[src/rtl/execute_jump_queue.sv]
// execute_jump_queue
// Small in-order FIFO between execute and the fetch redirect logic. It keeps
// only branch / system-register-write results, decodes each into a jump
// record (redirect flag, target, kind) and presents the oldest record to the
// consumer. After a redirect is queued, the optional squash state drops the
// wrong-path entries that follow it until that redirect has been consumed.
module execute_jump_queue #(
  parameter int P_ADDR_W   = 32,
  parameter int P_DEPTH    = 4,
  parameter int P_SYSREG_N = 3,
  parameter int P_SQUASH   = 1
) (
  input  logic                             iCLOCK,
  input  logic                             inRESET,
  input  logic                             iRESET_SYNC,
  input  logic                             iEVENT_HOLD,
  input  logic                             iEVENT_END,
  input  logic                             iSTATE_NORMAL,
  input  logic                             iPREV_VALID,
  input  logic                             iPREV_EX_BRANCH,
  input  logic                             iPREV_EX_SYS_REG,
  input  logic [P_ADDR_W-1:0]              iPREV_PC,
  input  logic                             iPREV_PREDICT_ENA,
  input  logic                             iPREV_PREDICT_HIT,
  input  logic                             iPREV_PREDICT_MISS_VALID,
  input  logic                             iPREV_ADDR_MISS_VALID,
  input  logic                             iPREV_IB_VALID,
  input  logic [P_ADDR_W-1:0]              iPREV_BRANCH_ADDR,
  input  logic [P_SYSREG_N-1:0]            iPREV_SYSREG_VALID,
  input  logic [P_ADDR_W-1:0]              iPREV_SYSREG_ADDR,
  output logic                             oPREV_BUSY,
  input  logic                             iNEXT_BUSY,
  output logic                             oNEXT_VALID,
  output logic                             oNEXT_PREDICT_ENA,
  output logic                             oNEXT_PREDICT_HIT,
  output logic                             oNEXT_JUMP_VALID,
  output logic [P_ADDR_W-1:0]              oNEXT_JUMP_ADDR,
  output logic                             oNEXT_TYPE_BRANCH_VALID,
  output logic                             oNEXT_TYPE_BRANCH_IB_VALID,
  output logic [P_SYSREG_N-1:0]            oNEXT_TYPE_SYSREG_VALID,
  output logic                             oSQUASH,
  output logic [$clog2(P_DEPTH+1)-1:0]     oCOUNT
);

  localparam int LP_PTR_W = $clog2(P_DEPTH);
  localparam int LP_CNT_W = $clog2(P_DEPTH + 1);

  localparam logic [0:0] LP_IDLE   = 1'b0;
  localparam logic [0:0] LP_SQUASH = 1'b1;

  // One decoded queue record.
  typedef struct packed {
    logic                  predict_ena;
    logic                  predict_hit;
    logic                  jump;
    logic                  ib;
    logic [P_SYSREG_N-1:0] sysreg;
    logic [P_ADDR_W-1:0]   addr;
  } entry_t;

  entry_t              r_mem [P_DEPTH];
  logic [LP_PTR_W-1:0] r_wr_ptr;
  logic [LP_PTR_W-1:0] r_rd_ptr;
  logic [LP_CNT_W-1:0] r_count;
  logic [0:0]          r_state;

  logic [0:0] w_state_next;
  entry_t     w_entry;
  entry_t     w_head;
  logic       w_clear;
  logic       w_full;
  logic       w_empty;
  logic       w_push;
  logic       w_pop;
  logic       w_redirect_in;

  assign w_clear = iRESET_SYNC || iEVENT_HOLD || iEVENT_END;
  assign w_full  = (r_count == LP_CNT_W'(P_DEPTH));
  assign w_empty = (r_count == '0);

  // Only branch/sysreg results are kept, and nothing while squashing.
  assign w_push = iSTATE_NORMAL && iPREV_VALID &&
                  (iPREV_EX_BRANCH || iPREV_EX_SYS_REG) &&
                  !w_full && (r_state == LP_IDLE);
  assign w_pop  = !w_empty && !iNEXT_BUSY;

  assign w_redirect_in = w_entry.jump || w_entry.ib || (|w_entry.sysreg);

  // Decode the upstream result into a queue record and select its target.
  // NOTE: every signal assigned in always_comb gets a default first so no
  // path through the block leaves it unassigned, which would infer a latch.
  always_comb begin
    w_entry             = '0;
    w_entry.jump        = iPREV_EX_BRANCH &&
                          (iPREV_PREDICT_MISS_VALID || iPREV_ADDR_MISS_VALID);
    w_entry.ib          = iPREV_EX_BRANCH && iPREV_IB_VALID;
    w_entry.sysreg      = iPREV_EX_SYS_REG ? iPREV_SYSREG_VALID : '0;
    w_entry.predict_ena = iPREV_EX_BRANCH ? iPREV_PREDICT_ENA : 1'b0;
    w_entry.predict_hit = iPREV_EX_BRANCH ? iPREV_PREDICT_HIT : 1'b0;
    if (iPREV_EX_BRANCH && (iPREV_ADDR_MISS_VALID || iPREV_IB_VALID)) begin
      w_entry.addr = iPREV_BRANCH_ADDR;
    end else if (iPREV_EX_BRANCH && iPREV_PREDICT_MISS_VALID) begin
      w_entry.addr = iPREV_PC;
    end else if (|w_entry.sysreg) begin
      w_entry.addr = iPREV_SYSREG_ADDR;
    end
  end

  // Squash FSM: enter on queuing a redirect, leave when that redirect
  // (necessarily the youngest and therefore last entry) is dequeued.
  always_comb begin
    w_state_next = r_state;
    case (r_state)
      LP_IDLE: begin
        if (w_push && w_redirect_in && (P_SQUASH != 0)) begin
          w_state_next = LP_SQUASH;
        end
      end
      LP_SQUASH: begin
        if (w_pop && (r_count == LP_CNT_W'(1))) begin
          w_state_next = LP_IDLE;
        end
      end
      default: w_state_next = LP_IDLE;
    endcase
  end

  // Pointers, occupancy and FSM state; a synchronous clear wins over push/pop.
  // NOTE: state registers use non-blocking assignments so every flop samples
  // pre-edge values regardless of statement order.
  always_ff @(posedge iCLOCK or negedge inRESET) begin
    if (!inRESET) begin
      r_wr_ptr <= '0;
      r_rd_ptr <= '0;
      r_count  <= '0;
      r_state  <= LP_IDLE;
    end else if (w_clear) begin
      r_wr_ptr <= '0;
      r_rd_ptr <= '0;
      r_count  <= '0;
      r_state  <= LP_IDLE;
    end else begin
      if (w_push) begin
        r_wr_ptr <= r_wr_ptr + LP_PTR_W'(1);
      end
      if (w_pop) begin
        r_rd_ptr <= r_rd_ptr + LP_PTR_W'(1);
      end
      if (w_push && !w_pop) begin
        r_count <= r_count + LP_CNT_W'(1);
      end else if (!w_push && w_pop) begin
        r_count <= r_count - LP_CNT_W'(1);
      end
      r_state <= w_state_next;
    end
  end

  // Record storage, written at the tail on every accepted entry.
  // NOTE: the storage array has no reset; stale contents are never visible
  // because every output is masked while the queue is empty.
  always_ff @(posedge iCLOCK) begin
    if (w_push) begin
      r_mem[r_wr_ptr] <= w_entry;
    end
  end

  assign w_head = w_empty ? '0 : r_mem[r_rd_ptr];

  assign oNEXT_VALID                = !w_empty;
  assign oNEXT_PREDICT_ENA          = w_head.predict_ena;
  assign oNEXT_PREDICT_HIT          = w_head.predict_hit;
  assign oNEXT_JUMP_VALID           = w_head.jump;
  assign oNEXT_JUMP_ADDR            = w_head.addr;
  assign oNEXT_TYPE_BRANCH_VALID    = w_head.jump && !w_head.ib;
  assign oNEXT_TYPE_BRANCH_IB_VALID = w_head.ib;
  assign oNEXT_TYPE_SYSREG_VALID    = w_head.sysreg;
  assign oSQUASH                    = (r_state == LP_SQUASH);
  // While squashing, report not-busy so upstream drains into the discard.
  assign oPREV_BUSY                 = w_full && (r_state == LP_IDLE);
  assign oCOUNT                     = r_count;

endmodule

[config.mk]
export PLATFORM = ihp-sg13g2
export DESIGN_NAME = execute_jump_queue
export DESIGN_NICKNAME = d
export VERILOG_FILES = /design/src/rtl/execute_jump_queue.sv
export SDC_FILE = /design/constraint.sdc
export NUM_CORES = 1
export LEC_CHECK = 0
export BUFFER_PORTS_ARGS = -buffer_cell sg13g2_buf_4
export CORE_MARGIN = 25
export CORE_UTILIZATION = 55
export CTS_BUF_LIST = sg13g2_buf_4 sg13g2_buf_8 sg13g2_buf_16
export CTS_CLUSTER_DIAMETER = 120
export CTS_CLUSTER_SIZE = 6
export DETAILED_ROUTE_END_ITERATION = 7
export GPL_TIMING_DRIVEN = 0
export PLACE_DENSITY = 0.87
export SLEW_MARGIN = 25
export SYNTH_ARGS = -nofsm -noshare
export SYNTH_HDL_FRONTEND = slang
export SYNTH_SLANG_ARGS = --single-unit
[constraint.sdc]
create_clock -name iCLOCK -period 1.9 [get_ports iCLOCK]
set_input_delay 0.285 -clock iCLOCK [delete_from_list [all_inputs] [get_ports iCLOCK]]
set_output_delay 0.285 -clock iCLOCK [all_outputs]
set_load 0.01 [all_outputs]
==> results of run 1 <==
[worst max-delay path, delay by kind of cell (launching register included)]
family / cells / cell delay, ps
multiplexers: 1 / 310
buffers and inverters: 4 / 590
flip-flops: 1 / 170
AND/OR/NAND/NOR: 1 / 90
[state kept, by name (all words and copies together) (netlist names)]
register	count
oCOUNT	3
r_wr_ptr	2
r_mem	156
oSQUASH	1
r_rd_ptr	2
[final cells by class]
| type | instances | share of cell area [%] |
|---|---|---|
| sequential | 164 | 38.08 |
| clock inverter | 4 | 0.1032 |
| clock buffer | 49 | 7.130 |
| timing repair buffer | 213 | 13.25 |
| multi-input combinational | 450 | 31.70 |
| inverter | 8 | 0.2064 |
| tie | 156 | 5.367 |
| buffer | 70 | 4.163 |
[metal layers]
metal   vias up  routed length, um
Metal1     3366                  -
Metal2     3040              20390
Metal3      153              15940
Metal4        0               1138
Metal5        -                  0
[cell usage in the layout, fill, tap and decap left out, drive strengths merged, types with 3 or more instances in the layout]
cell and instances:
a221oi 3, o21ai 4, dfrbpq 164, buf 332, tiehi 156, and2 39, mux4 39, nor2 39
nor2b 41, nor3 8, inv 12, a21oi 35, nand4 32, nand3b 4, mux2 156, xnor2 3
nand3 34
[power groups by stage]
stage               clock, mW  combinational (mW)  sequential (mW)
floorplan                   0               0.583             5.12
global placement            0               0.818             5.15
detailed placement          0               0.854             5.16
CTS                      3.66               0.866             5.12
global route             3.81               0.945             5.14
finish                   3.65               0.884             5.12
[metrics by stage]
step           setup TNS [ps]  std cells  power (mW)  utilization [%]  area, um^2
2_1_floorplan               0        848       5.706                -       16760
3_3_place_gp                0       1004       5.964            68.08       19020
3_5_place_dp            -3772       1057       6.012            69.46       19410
4_1_cts                     0       1112       9.654            75.19       21010
5_1_grt                     0       1114       9.898            75.50       21100
6_report                    0       1114       9.661            75.50       21100
[worst min-delay path by stage]
stage                            start      endpoint  slack (ps)
after detailed placement   r_mem[0][2]   r_mem[0][2]         310
after floorplan           r_mem[1][10]  r_mem[1][10]         300
after CTS                      inRESET     oCOUNT[2]         120
final                          inRESET     oCOUNT[2]         140
after global routing           inRESET     oCOUNT[2]         110
after global placement    r_mem[2][22]  r_mem[2][22]         310
[cells by family (layout without fill, tap and decap cells)]
group	Yosys count	after routing	synth area share [%]
XOR/XNOR	4	4	0.3714
other	1	156	0.04642
AND/OR/NAND/NOR	207	207	12.07
flip-flops	164	164	51.39
multiplexers	195	195	27.61
AO/OA/AOI/OAI	44	44	2.704
buffers and inverters	78	344	5.814
[repair_timing]
action | CTS | global route
setup endpoints to repair | 62 | 50
setup buffers | 2 | 2
resized for setup | 22 | 11
==> flow_summary_export.csv, run 1 <==
group,metric,value,unit
power,p_comb_share,9.1,%
yosys,synthesis.area,0.01563,mm^2
setup_path,cp_slowest_stage_delay,310,ps
floorplanning,ios,160,
layout,multi_input_area,0.006688,mm^2
hold_path,hold_class,"input pin to asynchronous set/reset pin",
outcome,violations,"max-fanout violations",
placement,place_ws,-157.8,ps
setup_path,worst_ep_arrival_time,1520,ps
routing,via_per_inst,5.888,
setup_path,r2r-start,"oCOUNT[0]",
setup_path,timing.critical_path.fanout_max,8,
grt,busiest_layer,"Metal2",
floorplanning,tapCellCount,0,
grt,grt_pass1_vias,6947,
routing,dr.first_iter.drc_count,355,
floorplanning,initial_utilization,55.95,%
timing,drv_fanout,1,
timing,whs,139.8,ps
timing,layout_min_cycle_time,1806,ps
yosys,ys_ff_latch,164,
floorplanning,core_area,0.02794,mm^2
floorplanning,fp.dieW,218.6,um
grt,grt_util_all_layers,10.38,%
clock_tree,cts_tree,"built",
setup_path,crit_chain,"buf_1 -> buf_2 -> buf_2 -> mux4_1 -> nor2b_1 -> buf_4",
grt,grt_pass1_wl,55080,um
yosys,synth_top_flop_cell,"dfrbpq_1",
layout,area_growth,34.93,%
clock_tree,h-tree-depth,5,
timing,skew,5.959,ps
yosys,synth_cells,693,
timing,worst_pin_slew,306.5,ps
yosys,synth_top_cell_by_area,"dfrbpq_1",
grt,grt_overflow,0,
floorplanning,fp.dieArea,0.04779,mm^2
routing,vias,6559,
layout,fillerInstances,1062,
clock_tree,cts_sinks,164,
grt,use_metal4,0.1009,%
layout,final_nets,1226,
power,p_switching,1.577,mW
setup_path,reg2reg_setup_slack,130,ps
yosys,ys_warn_count,1,
power,switching_share,16.32,%
timing,final-setup-viol-count,0,
power,powerDensity,458.0,mW/mm^2
setup_path,cp_slowest_cell,"mux4_1",
routing,drcViolationCount,0,
layout,diodes,0,
timing,slew_violations,0,
setup_path,crit_path_start,"r_rd_ptr[0]",
routing,ant_nets,0,
yosys,synth.top_cell.area_share,51.39,%
setup_path,crit_end,"oNEXT_TYPE_SYSREG_VALID[1]",
power,clkPwrFrac,37.8,%
layout,register_area,0.008034,mm^2
power,ir_worst_vdd,4.475,mV
power,seq_power_share,53.0,%
routing,avgRoutedWirePerCell,33.63,um
clock_tree,cts_root_buffer,"buf_8",
outcome,status,"finished, violations left",
setup_path,rr_worst_depth,11,
grt,grt_antenna_before_repair,0,
clock_tree,clk_latency,370,ps
timing,grt_setup_unrepaired,"no",
setup_path,required,1620,ps
layout,drive_gt1_share,23.52,%
grt,grt_max_degree,17,
timing,finalWorstSetupSlack,93.94,ps
clock_tree,numCtsBuffers,49,
power,internal-power,8.083,mW
yosys,yosysMostFrequentCell,"dfrbpq_1",
timing,hold_viol,0,
placement,post-dp-hpwl,29160,um
setup_path,r2r_end,"r_mem[2][36]",
flow_run,max_cap_violations,0,
placement,io_buffers,156,
timing,period_share,95.06,%
clock_tree,ctsHoldBuffers,0,
placement,routabilityCongestion,0.5662,
routing,drtPass1Iterations,5,
yosys,ys_top_cells_by_count,"dfrbpq_1, mux2_1, nor2b_1",
setup_path,crit_type,"flop to output port",
yosys,ys_top_cells_by_area,"dfrbpq_1, mux2_1, mux4_1",
yosys,ys_seq_area_share,51.39,%
timing,slew_headroom,87.78,%
clock_tree,clk_pin_slew,30,ps
clock_tree,clockBufferDepth,3,
power,power.leakage,623.6,nW
yosys,avgSynthCellArea,22.56,um^2
floorplanning,die_y,218.6,um
yosys,ys_types,27,
setup_path,cpMostUsedCell,"buf_2",
grt,grt_use_metal2,26.89,%
floorplanning,rows,44,
timing,max_freq,553.7,MHz
setup_path,end_kind,"output port",
grt,grtUsagemetal3,15.74,%
routing,wl,37460,um
setup_path,crit_path_start_kind,"flop",
Note: power is estimated with default switching activity, not from simulation.
==> run 2, diff against run 1 <==
- CTS_BUF_LIST: sg13g2_buf_4 sg13g2_buf_8 sg13g2_buf_16 -> sg13g2_buf_16
- clock period: 1.9 -> 2 ns (I/O delays scaled with it)
==> run 2 against run 1 <==
  * The flow still finishes with violations (max-fanout violations)
  * Register-to-register slack about the same
  * Routed wire length increased by 3.4%
  * Hold slack improved by 97 ps
  * Critical endpoint is now oNEXT_JUMP_ADDR[15]
==> flow_summary_export.csv, run 2 (same netlist as run 1, synthesis figures left out) <==
group,metric,value,unit
placement,routabilityCongestion,0.5662,
grt,grt_pass1_vias,7040,
routing,ant_nets,0,
routing,wl,38720,um
routing,via_per_inst,6.073,
clock_tree,cts_sinks,164,
timing,skew,4.940,ps
timing,period_share,95.45,%
clock_tree,clk_latency,290,ps
floorplanning,tapCellCount,0,
setup_path,end_kind,"output port",
setup_path,r2r-start,"oSQUASH",
floorplanning,fp.dieArea,0.04779,mm^2
floorplanning,fp.dieW,218.6,um
setup_path,timing.critical_path.fanout_max,8,
clock_tree,cts_tree,"built",
setup_path,crit_path_start_kind,"flop",
clock_tree,h-tree-depth,5,
setup_path,r2r_end,"r_mem[3][34]",
grt,grt_util_all_layers,10.74,%
grt,grt_pass1_wl,56810,um
timing,layout_min_cycle_time,1909,ps
floorplanning,rows,44,
outcome,status,"finished, violations left",
setup_path,required,1700,ps
power,powerDensity,486.9,mW/mm^2
floorplanning,core_area,0.02794,mm^2
outcome,violations,"max-fanout violations",
layout,diodes,0,
floorplanning,ios,160,
timing,worst_pin_slew,338.6,ps
placement,place_ws,-72.78,ps
timing,drv_fanout,1,
timing,final-setup-viol-count,0,
clock_tree,numCtsBuffers,49,
timing,max_freq,523.8,MHz
placement,io_buffers,156,
layout,top_register,"r_mem",
routing,avgRoutedWirePerCell,34.70,um
grt,grt_antenna_before_repair,0,
flow_run,max_cap_violations,0,
power,power.total,10.59,mW
layout,layout_common_cells,"buf_4, dfrbpq_1, mux2_1, tiehi, buf_1",
layout,final_nets,1228,
setup_path,rr_worst_depth,11,
setup_path,worst_ep_arrival_time,1610,ps
routing,vias,6777,
setup_path,reg2reg_setup_slack,130,ps
layout,largest_reg_flops,156,
layout,drive_gt1_share,22.85,%
power,ir_worst_vdd,3.036,mV
grt,grt_max_degree,17,
timing,slew_violations,0,
routing,dr.first_iter.drc_count,398,
setup_path,crit_type,"flop to output port",
clock_tree,cts_root_buffer,"buf_16",
clock_tree,clockBufferDepth,3,
clock_tree,clk_pin_slew,20,ps
layout,layout_commonest_cell,"buf_4",
grt,grt_overflow,0,
hold_path,hold_class,"input pin to asynchronous set/reset pin",
timing,hold_viol,0,
power,power.leakage,603.8,nW
layout,area_growth,39.09,%
floorplanning,initial_utilization,55.95,%
timing,finalWorstSetupSlack,90.93,ps
routing,drcViolationCount,0,
timing,slew_headroom,86.49,%
placement,post-dp-hpwl,29160,um
floorplanning,die_y,218.6,um
routing,drtPass1Iterations,5,
-- run 2: cell types whose count changed in the layout (fill, tap and decap cells not counted) --
cell     change
buf_8       -37
buf_16      +33
buf_1        +8
buf_4        -2
nor2b_1      +1
nor2b_2      -1
-- run 2: area by class of cell --
type / count / area, um^2
Sequential cell: 164 / 8034
Multi-Input combinational cell: 450 / 6684
Fill cell: 997 / 6196
Timing Repair Buffer: 215 / 2734
Clock buffer: 49 / 2223
Tie cell: 156 / 1132
Buffer: 70 / 872.7
Inverter: 8 / 43.55
Clock inverter: 4 / 21.77
-- run 2: power breakdown --
group | total, mW | switching, mW | internal (mW)
clock | 4.86 | 1.31 | 3.55
sequential | 4.88 | 0.0924 | 4.78
combinational | 0.848 | 0.325 | 0.522
-- run 2: through the flow --
stage | hold WS [ps] | cells | util [%] | TNS [ps] | area (um^2)
after floorplan | 298.7 | 848 | - | 0 | 16760
after global placement | 308.2 | 1004 | 68.08 | 0 | 19020
after detailed placement | 309.3 | 1057 | 69.46 | -1362 | 19410
after CTS | 210.6 | 1110 | 77.58 | 0 | 21680
after global routing | 208.0 | 1116 | 77.82 | -12.27 | 21750
final | 236.3 | 1116 | 77.82 | 0 | 21750
-- run 2: layer usage --
| layer | wire length [um] | track usage, % | part of all wire, % | up-vias |
|---|---|---|---|---|
| Metal5 | 0 | 0 | 0 | - |
| Metal4 | 1493 | 0.4955 | 3.9 | 0 |
| Metal3 | 16070 | 15.74 | 41 | 194 |
| Metal2 | 21160 | 28.13 | 55 | 3207 |
| Metal1 | - | - | - | 3376 |
-- run 2: what timing repair did --
action | in CTS | in global routing
setup endpoints to repair | 23 | 48
setup buffers | 0 | 6
hold buffers | 0 | 0
gates resized for setup | 10 | 7
-- run 2: worst max path at each step --
stage | cells after the start | slack (ps) | startpoint | endpoint
3_5_place_dp | 11 | -70 | iSTATE_NORMAL | r_mem[2][36]
3_3_place_gp | 7 | 340 | oCOUNT[0] | oNEXT_TYPE_SYSREG_VALID[0]
5_1_grt | 11 | -5 | oSQUASH | r_mem[0][32]
2_1_floorplan | 9 | 710 | iPREV_EX_BRANCH | r_mem[2][28]
4_1_cts | 10 | 10 | oCOUNT[1] | oNEXT_JUMP_ADDR[31]
6_report | 9 | 90 | oCOUNT[1] | oNEXT_JUMP_ADDR[15]
-- run 2: critical path: stages (launching register included) --
cell      delay [ps]
dfrbpq_1         170
buf_2             80
buf_1            140
nor3_1           140
buf_2            140
buf_1            100
buf_1            160
buf_1            220
nor2b_1           80
buf_4             90
==> run 3, diff against run 2 <==
==> constraint.sdc (replaced) <==
create_clock -name iCLOCK -period 2 [get_ports iCLOCK]
set_input_delay 0.1 -clock iCLOCK [delete_from_list [all_inputs] [get_ports iCLOCK]]
set_output_delay 0.1 -clock iCLOCK [all_outputs]
set_load 0.01 [all_outputs]
==> run 3 against run 2 <==
  * The run still ends with max-fanout violations unresolved
  * Cell area fell by 0.26%
  * Flip-flop and latch count did not move
  * Via count fell by 0.62%
  * Global-route usage barely moved
  * First-iteration DRC count did not move
  * Count of clock-buffer cells in the layout did not move
  * Hold slack got worse by 200 ps
  * Combinational power barely moved
  * Critical path depth rose by 2
  * Power barely moved
  * Non-clock buffer count fell by 4
  * Critical path type is now flop to flop
==> flow_summary_export.csv, run 3 (same netlist as run 1, synthesis figures left out) <==
group,metric,value,unit
clock_tree,ctsHoldBuffers,0,
routing,drtPass1Iterations,4,
placement,routabilityCongestion,0.5662,
setup_path,crit_chain,"nand3b_1 -> buf_4 -> a221oi_1 -> buf_4 -> nand3b_1 -> buf_4 -> buf_16 -> buf_1 -> buf_16 -> buf_1 -> mux2_1",
timing,skew,4.362,ps
routing,topRoutingLayerUsed,"Metal4",
clock_tree,cts_sinks,164,
setup_path,timing.critical_path.fanout_max,8,
power,ir_worst_vdd,3.215,mV
routing,avgRoutedWirePerCell,34.75,um
clock_tree,clk_latency,290,ps
layout,register_area,0.008034,mm^2
timing,drv_fanout,1,
setup_path,cp_slowest_cell,"buf_1",
timing,layout_min_cycle_time,1869,ps
grt,grt_max_degree,17,
floorplanning,initial_utilization,55.95,%
clock_tree,cts_root_buffer,"buf_16",
layout,layout_commonest_cell,"buf_4",
layout,top_register,"r_mem",
routing,vias,6735,
floorplanning,ios,160,
outcome,status,"finished, violations left",
timing,hold_viol,0,
routing,wl,38640,um
timing,slew_violations,0,
setup_path,required,2170,ps
flow_run,max_cap_violations,0,
routing,wl_metal3,16010,um
grt,grt_util_all_layers,10.75,%
placement,dp.cells,1057,
layout,drive_gt1_share,22.12,%
routing,ant_nets,0,
clock_tree,numCtsBuffers,49,
layout,largest_reg_flops,156,
layout,diodes,0,
layout,multi_input_area,0.006684,mm^2
setup_path,crit_type,"flop to flop",
routing,wl_metal2,20980,um
routing,wl_metal4,1646,um
setup_path,cp_slowest_stage_delay,240,ps
setup_path,crit_path_start_kind,"flop",
grt,grt_overflow,0,
setup_path,end_kind,"flop",
floorplanning,tapCellCount,0,
clock_tree,clk_pin_slew,20,ps
layout,final_nets,1224,
routing,drcViolationCount,0,
power,powerDensity,488.1,mW/mm^2
outcome,violations,"max-fanout violations",
clock_tree,cts_tree,"built",
layout,layout_common_cells,"buf_4, dfrbpq_1, mux2_1, tiehi, buf_1",
timing,slew_headroom,81.67,%
timing,worst_pin_slew,459.6,ps
grt,grt_antenna_before_repair,0,
setup_path,cpMostUsedCell,"buf_4",
placement,io_buffers,156,
layout,fin_util,77.62,%
power,power.leakage,605.1,nW
setup_path,worst_ep_arrival_time,2030,ps
timing,max_freq,535.1,MHz
hold_path,hold_class,"input pin to asynchronous set/reset pin",
routing,via_per_inst,6.057,
placement,post-dp-hpwl,29160,um
routing,dr.first_iter.drc_count,398,
power,power.total,10.59,mW
floorplanning,fp.dieArea,0.04779,mm^2
timing,period_share,93.43,%
grt,grt_pass1_wl,56860,um
clock_tree,h-tree-depth,5,
floorplanning,fp.dieW,218.6,um
timing,final-setup-viol-count,0,
layout,stdcell_count,1112,
floorplanning,die_y,218.6,um
grt,grt_pass1_vias,7045,
clock_tree,clockBufferDepth,3,
floorplanning,rows,44,
layout,fillerInstances,1007,
floorplanning,core_area,0.02794,mm^2
layout,area_growth,38.73,%
-- run 3: cell types whose count changed in the layout (fill, tap and decap cells not counted) --
cell | previous run | this run
buf_4 | 174 | 172
buf_1 | 79 | 84
buf_2 | 26 | 19
-- run 3: final cells by class --
cell class / instances / share of cell area [%]
Sequential cell: 164 / 37.04
Inverter: 8 / 0.2008
Buffer: 70 / 3.999
Clock buffer: 49 / 10.25
Multi-Input combinational cell: 450 / 30.82
Clock inverter: 4 / 0.1004
Timing Repair Buffer: 211 / 12.37
Tie cell: 156 / 5.220
-- run 3: per-stage QoR --
stage	hold WS (ps)	worst slack (ps)	instance area, um^2	TNS (ps)
floorplan	197.0	807.4	16760	0
global placement	308.2	539.6	19020	0
detailed placement	309.3	57.21	19410	0
CTS	10.57	17.11	21660	0
global route	7.996	-4.787	21690	-13.44
finish	35.10	131.4	21690	0
-- run 3: repair_timing --
item                       in CTS  in global routing
resized for setup               3                  3
pin swaps                       0                  0
setup buffers                   0                  2
hold endpoints to repair        0                  0
setup endpoints to repair      11                 39
-- run 3: final timing paths --
kind / from / to / slack (ps) / depth (start not counted)
worst max-delay path: oSQUASH / r_mem[0][37] / 130 / 11
worst min-delay path: inRESET / oCOUNT[2] / 40 / 1
worst max register to register: oSQUASH / r_mem[0][37] / 130 / 11
worst min register to register: r_mem[1][20] / r_mem[1][20] / 310 / 1
max in group asynchronous: inRESET / r_rd_ptr[1] / 1940 / 1
min in group iCLOCK: iPREV_PREDICT_HIT / r_mem[3][37] / 120 / 3
-- run 3: power by group --
group          switching (mW)  internal [mW]
Sequential             0.0923           4.78
Clock                    1.31           3.55
Combinational           0.323          0.521
Total                    1.73           8.86
-- run 3: metal layers --
metal,global-route usage (%),vias up
Metal5,0,-
Metal4,0.4955,0
Metal3,15.74,208
Metal2,28.18,3164
Metal1,-,3363
-- run 3: worst max-delay path, delay by kind of cell, from the launching register on --
| family | cells | cell delay [ps] |
|---|---|---|
| DFF | 1 | 210 |
| muxes | 1 | 190 |
| buffers and inverters | 7 | 1050 |
| and+or+nand+nor | 2 | 210 |
| AOI/OAI and AO/OA | 1 | 90 |
